<file path="src/rtl/shift_issue_stage_if.sv">
// shift_issue_stage_if: decoded-beat input and shifter-operand output handshake bundle
interface shift_issue_stage_if;
  logic        in_valid;
  logic        in_ready;
  logic [31:0] instr;
  logic [31:0] rs_data;
  logic [31:0] rt_data;
  logic        out_valid;
  logic        out_ready;
  logic [31:0] sh_a;
  logic [31:0] sh_b;
  logic [1:0]  sh_op;
  logic [4:0]  sh_rd;
  logic [15:0] drop_cnt;
  modport master (
    output in_valid, instr, rs_data, rt_data, out_ready,
    input  in_ready, out_valid, sh_a, sh_b, sh_op, sh_rd, drop_cnt
  );
  modport slave (
    input  in_valid, instr, rs_data, rt_data, out_ready,
    output in_ready, out_valid, sh_a, sh_b, sh_op, sh_rd, drop_cnt
  );
endinterface

</file>
<file path="src/rtl/shift_issue_stage.sv">
// shift_issue_stage: decodes MIPS shifts into shifter operands behind a 2-entry skid buffer
module shift_issue_stage (
  input logic             clk,
  input logic             rst_n,
  input logic             flush,
  shift_issue_stage_if.slave bus
);
  typedef struct packed {
    logic [31:0] a;
    logic [4:0]  amt;
    logic [1:0]  op;
    logic [4:0]  rd;
  } beat_t;
  beat_t or_q, sr_q, nb;
  logic or_v, sr_v, is_shift, acc, fwd, drop, pop;
  logic [5:0] funct;
  logic [15:0] drop_q;
  logic unused;
  assign unused = ^{bus.instr[25:16], bus.rs_data[31:5]};
  // Shift functs are 000xyy with yy != 01; funct[2] picks the register-sourced amount
  always_comb begin
    funct = bus.instr[5:0];
    is_shift = bus.instr[31:26] == 6'd0 && funct[5:3] == 3'd0 && funct[1:0] != 2'b01;
    nb.a = bus.rt_data;
    nb.amt = funct[2] ? bus.rs_data[4:0] : bus.instr[10:6];
    nb.op = {funct[1] & funct[0], funct[1]};
    nb.rd = bus.instr[15:11];
    acc = bus.in_valid && bus.in_ready;
    fwd = acc && is_shift;
    drop = acc && !is_shift;
    pop = or_v && bus.out_ready;
  end
  // in_ready is !sr_v, so a new beat never arrives while SR is occupied
  always_ff @(posedge clk)
    if (!rst_n) begin
      or_v <= 1'b0;
      sr_v <= 1'b0;
      or_q <= '0;
      sr_q <= '0;
      drop_q <= '0;
    end else begin
      if (drop && !flush && drop_q != 16'hFFFF) drop_q <= drop_q + 16'd1;
      if (flush) begin
        or_v <= 1'b0;
        sr_v <= 1'b0;
      end else if (!or_v || pop) begin
        or_v <= sr_v || fwd;
        if (sr_v || fwd) or_q <= sr_v ? sr_q : nb;
        sr_v <= 1'b0;
      end else if (fwd) begin
        sr_v <= 1'b1;
        sr_q <= nb;
      end
    end
  assign bus.in_ready = !sr_v;
  assign bus.out_valid = or_v;
  assign bus.sh_a = or_q.a;
  assign bus.sh_b = {21'd0, or_q.amt, 6'd0};
  assign bus.sh_op = or_q.op;
  assign bus.sh_rd = or_q.rd;
  assign bus.drop_cnt = drop_q;
endmodule

</file>
<file path="src/flat_wrapper.sv">
// flat-port wrapper written by rule: the top's interface ports become plain ports
module shift_issue_stage_flat 
  (clk, rst_n, flush, bus_in_valid, bus_instr, bus_rs_data, bus_rt_data, bus_out_ready, bus_in_ready, bus_out_valid, bus_sh_a, bus_sh_b, bus_sh_op, bus_sh_rd, bus_drop_cnt);
  shift_issue_stage_if bus_i ();
  input logic clk;
  input logic rst_n;
  input logic flush;
  input wire logic [$bits(bus_i.in_valid)-1:0] bus_in_valid;
  input wire logic [$bits(bus_i.instr)-1:0] bus_instr;
  input wire logic [$bits(bus_i.rs_data)-1:0] bus_rs_data;
  input wire logic [$bits(bus_i.rt_data)-1:0] bus_rt_data;
  input wire logic [$bits(bus_i.out_ready)-1:0] bus_out_ready;
  output wire logic [$bits(bus_i.in_ready)-1:0] bus_in_ready;
  output wire logic [$bits(bus_i.out_valid)-1:0] bus_out_valid;
  output wire logic [$bits(bus_i.sh_a)-1:0] bus_sh_a;
  output wire logic [$bits(bus_i.sh_b)-1:0] bus_sh_b;
  output wire logic [$bits(bus_i.sh_op)-1:0] bus_sh_op;
  output wire logic [$bits(bus_i.sh_rd)-1:0] bus_sh_rd;
  output wire logic [$bits(bus_i.drop_cnt)-1:0] bus_drop_cnt;
  assign bus_i.in_valid = bus_in_valid;
  assign bus_i.instr = bus_instr;
  assign bus_i.rs_data = bus_rs_data;
  assign bus_i.rt_data = bus_rt_data;
  assign bus_i.out_ready = bus_out_ready;
  assign bus_in_ready = bus_i.in_ready;
  assign bus_out_valid = bus_i.out_valid;
  assign bus_sh_a = bus_i.sh_a;
  assign bus_sh_b = bus_i.sh_b;
  assign bus_sh_op = bus_i.sh_op;
  assign bus_sh_rd = bus_i.sh_rd;
  assign bus_drop_cnt = bus_i.drop_cnt;
  shift_issue_stage u_core (.clk(clk), .rst_n(rst_n), .flush(flush), .bus(bus_i));
endmodule
</file>
<file path="config.mk">
export PLATFORM = asap7
export DESIGN_NAME = shift_issue_stage_flat
export DESIGN_NICKNAME = d
export VERILOG_FILES = /design/src/rtl/shift_issue_stage_if.sv /design/src/rtl/shift_issue_stage.sv /design/src/flat_wrapper.sv
export SDC_FILE = /design/constraint.sdc
export NUM_CORES = 1
export LEC_CHECK = 0
export ABC_AREA = 1
export BUFFER_PORTS_ARGS = -buffer_cell BUFx2_ASAP7_75t_R
export CORE_MARGIN = 1
export CORE_UTILIZATION = 50
export CORNER = BC
export CTS_BUF_LIST = BUFx4_ASAP7_75t_R
export DETAILED_ROUTE_END_ITERATION = 16
export GPL_TIMING_DRIVEN = 0
export MAX_ROUTING_LAYER = M5
export PLACE_DENSITY = 0.84
export SLEW_MARGIN = 20
export SYNTH_ARGS = -nofsm -noshare
export SYNTH_HDL_FRONTEND = slang
export SYNTH_SLANG_ARGS = --single-unit
</file>
<file path="constraint.sdc">
# times in ps, capacitances in fF
create_clock -name clk -period 280 [get_ports clk]
set_clock_uncertainty 5 [all_clocks]
set_input_delay 56 -clock clk [delete_from_list [all_inputs] [get_ports clk]]
set_output_delay 56 -clock clk [all_outputs]
set_load 0.5 [all_outputs]
</file>
# Word-level counts from Yosys, hierarchy flattened
# Index checks and enable logic that the tools add are counted.
# Widths: inputs -> output; s select.
# word_totals
regBits,106
out_inout_bits,89
word_cells,40
# classes
addsub,1
eq_ne,2
mux,2
bitwise,4
reduce_logical,20
# op_table
operator,count
$mux 44,1
$add 16x1->16 const B,1
$ne 16x16->1 const B,1
$logic_and 1x1->1,8
$logic_not 6->1,1
$reduce_and 3->1,2
$mux 5,1
$logic_not 1->1,4
$logic_not 3->1,1
$not 1->1,3
$reduce_or 3->1,1
$logic_or 1x1->1,2
$ne 2x1->1 const B,1
$reduce_or 2->1,1
$and 1x1->1,1

# Logic depth before layout (Yosys ltp)
# depth
depth_word,7
ltp_mapped,11
ltp_nobuf,9

# Worst setup path before layout
# No wires, ideal clock.
# synth_timing
path_type,input -> register
startpoint,input port bus_instr[4]
endpoint,"register u_core.or_q, in the netlist u_core.bus.sh_b[6]"
arrival_time_ps,197.3
required_time_ps,263.4
setup_slack_ps,66.1
path_stages,11
path_cell_list,NOR2x1 -> NAND2x2 -> INVx2 -> NAND2x2 -> NOR2x2 -> AOI21x1 -> BUFx6f -> NOR2x2 -> BUFx12f -> NAND2x2 -> AOI21x1
# synth_between
elab_chain_len,6
# synth_lines
element,line,rtl
start: declaration,flat_wrapper.sv:9,input wire logic [$bits(bus_i.instr)-1:0] bus_instr;
$logic_not 3->1,shift_issue_stage.sv:23,is_shift = bus.instr[31:26] == 6'd0 && funct[5:3] == 3'd0 && funct[1:0] != 2'b01;
$logic_and 1x1->1 (2 in series),shift_issue_stage.sv:23,
$logic_and 1x1->1,shift_issue_stage.sv:29,fwd = acc && is_shift;
$logic_or 1x1->1,shift_issue_stage.sv:48,if (sr_v || fwd) or_q <= sr_v ? sr_q : nb;
$reduce_and 3->1 (no source line),-,
end signal: assignment,shift_issue_stage.sv:48,
end: declaration,shift_issue_stage.sv:14,"beat_t or_q, sr_q, nb;"
# No other way between the ends.
# A chain may end at the register's enable or synchronous reset.

# Final worst setup path
# layout_timing
startpoint,register u_core.drop_q[0] (netlist: u_core.bus.drop_cnt[0])
endpoint,register u_core.drop_q[7] (netlist: u_core.bus.drop_cnt[7])
# layout_between
elab_chain_len,2
word_cells_on_any_way,3
classes_between,add/sub: 1; eq/ne: 1; reduce/logical: 1
# layout_lines
element,line,rtl
start: declaration,shift_issue_stage.sv:17,logic [15:0] drop_q;
start signal: assignment,shift_issue_stage.sv:42,if (drop && !flush && drop_q != 16'hFFFF) drop_q <= drop_q + 16'd1;
branches (longest 2 deep; another with $add 16x1->16),-,
# Parallel ways; which one is timed is not known.

==> metrics.md <==
| Metric | Value |
|---|---|
| Rows | 49 |
| Total GRT Usage | 0.116 |
| Setup Fix Bufs, Post-CTS | 0 |
| Via count | 6,294 |
| Avg WL per Cell | 1.71 um |
| Tcrit/Tclk final | 0.784 |
| Setup crit end kind | register |
| Hold-fix buffers at CTS | 0 |
| Hold WS | 15.9 ps |
| Worst endpoint required time | 314 ps |
| # diodes | 0 |
| Worst-path clk slew | 23 ps |
| Number of remaining DRC errors | 0 |
| Unique masters post-synth | 26 |
| Latest clock arrival within the worst-skew pair | 51 ps |
| DIE AREA | 239 sq um |
| Die Height | 15.5 um |
| Maximum clock path buffer count | 2 |
| Final setup viols | 0 |
| Switching Power | 269 uW |
| # IOs | 190 |
| H-tree depth | 3 |
| Std-Cell Core Area | 177 sq um |
| Vias/cell | 6.27 |
| TritonCTS buffer count | 9 |
| Synth Instances | 740 |
| Final TNS setup | 0 ps |
| P_int | 703 uW |
| Final #Nets | 1,002 |
| Max Clock Freq | 4.55 GHz |
| Critical Path Source Type | register |
| Leading cell type in the layout, fill and taps excluded | BUFx2 |
| Critical Path AT | 254 ps |
| Hold Crit Class | input pin to register |
| Flop pwr share | 0.584 |
| Unrepaired setup endpoints after global routing | false |
| PortBufs | 124 |
| RD Place Congestion | 0.567 |
| CP max stage cell | DFFHQNx1 |
| Avg Synthesized Cell Area | 0.122 sq um |
| Pre-antenna DRT Iters | 4 |
| Worst path cell trace | NOR2x2 -> NAND2x2 -> NOR2x2 -> NAND2x1 -> NOR2x1 -> AOI21x1 -> BUFx3 -> NAND2x1 -> AOI21x1 |
| Final Util | 0.592 |
| Clock Sink Count | 106 |
| Relative slew margins | 0.807 |
| CTS tree | built |
| Pin count of the biggest net entering global routing | 18 |
| Clock Tree Root | BUFx4 |
| Starting density of the core | 0.511 |
| Synthesis Warnings | 1 |
| Sw Ratio | 0.276 |
| Synth-to-Final Area Change | 16.1% |
| Slowest stage delay, CP | 54 ps |
| Routed WL | 1720 um |
| Syn Std Cell Area | 90.5 sq um |
| Worst vdd ir | 4730 uV |
| Status | complete, no violations |
| Detail Placement HPWL | 1380 um |
| Final Hold Violating Endpoints | 0 |
| 1st-iter DRT viols | 105 |
| Most frequent cells in the layout | 194 x BUFx2, 106 x NOR2x1, 106 x DFFHQNx1, 83 x INVx1, 67 x AOI21x1 |
| First-pass GRT wire length | 2810 um |
| CP Max Fanout | 10 |
| Combinational Power Share | 0.109 |
| Global route overflow | 0 |
| Antenna viol nets, final | 0 |
| Max_cap viols | 0 |
| P_leak | 0.0676 uW |
| Share of layout cells above drive strength 1 | 0.364 |
| Seq/Total Area, Yosys | 0.342 |
| Die width | 15.5 um |
| Max Slew Vio Count | 0 |
| Post-CTS sizing | 0 |
| Worst-margin pin slew | 61.7 ps |
| Critical path class | register to register |
| Overall Power | 971 uW |
| Number of synthesized register bits | 106 |
| Power Density | 9250 mW/mm^2 |
| Clock power frac | 0.307 |
| Vias in the first global route | 5,983 |
| Fin crit period | 220 ps |
synth_stat cells, drive strengths merged:
cell type | instances | area [sq um]
INV | 88 | 3.94
TIELO | 1 | 0.0437
DFFHQN | 106 | 30.9
NOR2 | 111 | 10.0
XOR2 | 7 | 1.12
AND2 | 6 | 0.583
OA21 | 45 | 4.59
BUF | 77 | 6.50
NAND2 | 81 | 9.65
NOR3 | 3 | 0.481
AOI21 | 67 | 7.81
AND3 | 41 | 3.59
AO21 | 50 | 4.37
NAND3 | 2 | 0.452
OAI21 | 54 | 6.30
AND4 | 1 | 0.102
final timing paths:
path | from | to | slack, ps | cells past startpoint
max reg2reg | u_core.bus.drop_cnt[0] | u_core.bus.drop_cnt[7] | 60 | 9
min reg2reg | u_core.bus.drop_cnt[9] | u_core.bus.drop_cnt[9] | 36 | 1
min | bus_instr[1] | u_core.sr_q[5] | 16 | 3
max | u_core.bus.drop_cnt[0] | u_core.bus.drop_cnt[7] | 60 | 9
final cells by class:
type / instances / area [sq um]
fillers: 964 / 72.2
multi-input cells: 468 / 49.1
flip-flops and latches: 106 / 30.9
repair buffers: 124 / 9.04
plain buffers: 77 / 6.50
inverters: 88 / 3.94
well taps: 98 / 2.86
tie cells: 27 / 1.18
clock buffers: 9 / 0.919
clock inverters: 7 / 0.569
worst max-delay path: cells and delay by family (launching register included):
| kind | cells | cell delay, ps |
|---|---|---|
| AND/OR/NAND/NOR | 6 | 92 |
| flip-flops | 1 | 54 |
| AO/OA/AOI/OAI | 2 | 26 |
| buffers and inverters | 1 | 27 |
power by group through the flow:
stage	Sequential, uW	Combinational (uW)	Clock [uW]
global placement	591	105	0
CTS	568	105	301
detailed placement	591	105	0
global route	568	110	316
floorplan	591	73.2	0
finish	568	106	298
metrics by stage:
step / setup slack [ps] / cell area, sq um / std cells
3_3_place_gp: 36.8 / 103 / 988
5_1_grt: 48.5 / 105 / 1004
2_1_floorplan: 66.1 / 91.6 / 766
4_1_cts: 59.7 / 105 / 1004
3_5_place_dp: 36.7 / 103 / 988
6_report: 60.3 / 105 / 1004
routing by layer:
metal	wire [um]	track usage	share of wire	vias to the layer above
M1	-	-	-	2615
M6	0	-	0	0
M7	0	-	0	-
M2	713	0.207	0.42	3298
M5	90	0.0351	0.052	0
M4	123	0.0235	0.072	88
M3	787	0.171	0.46	293
kinds of logic after synthesis:
logic type	share of synthesized area
AO/OA/AOI/OAI	0.255
flip-flops	0.342
XOR/XNOR	0.0124
other	0.000484
AND/OR/NAND/NOR	0.275
buffers and inverters	0.115
state kept, by name (all words and copies together), names as in the netlist:
name	flops
u_core.bus.drop_cnt	16
u_core.bus.out_valid	1
u_core.bus.sh_a	32
u_core.bus.sh_b	5
u_core.bus.sh_op	2
u_core.bus.sh_rd	5
u_core.sr_q	44
u_core.sr_v	1
(Power assumes the default switching activity.)
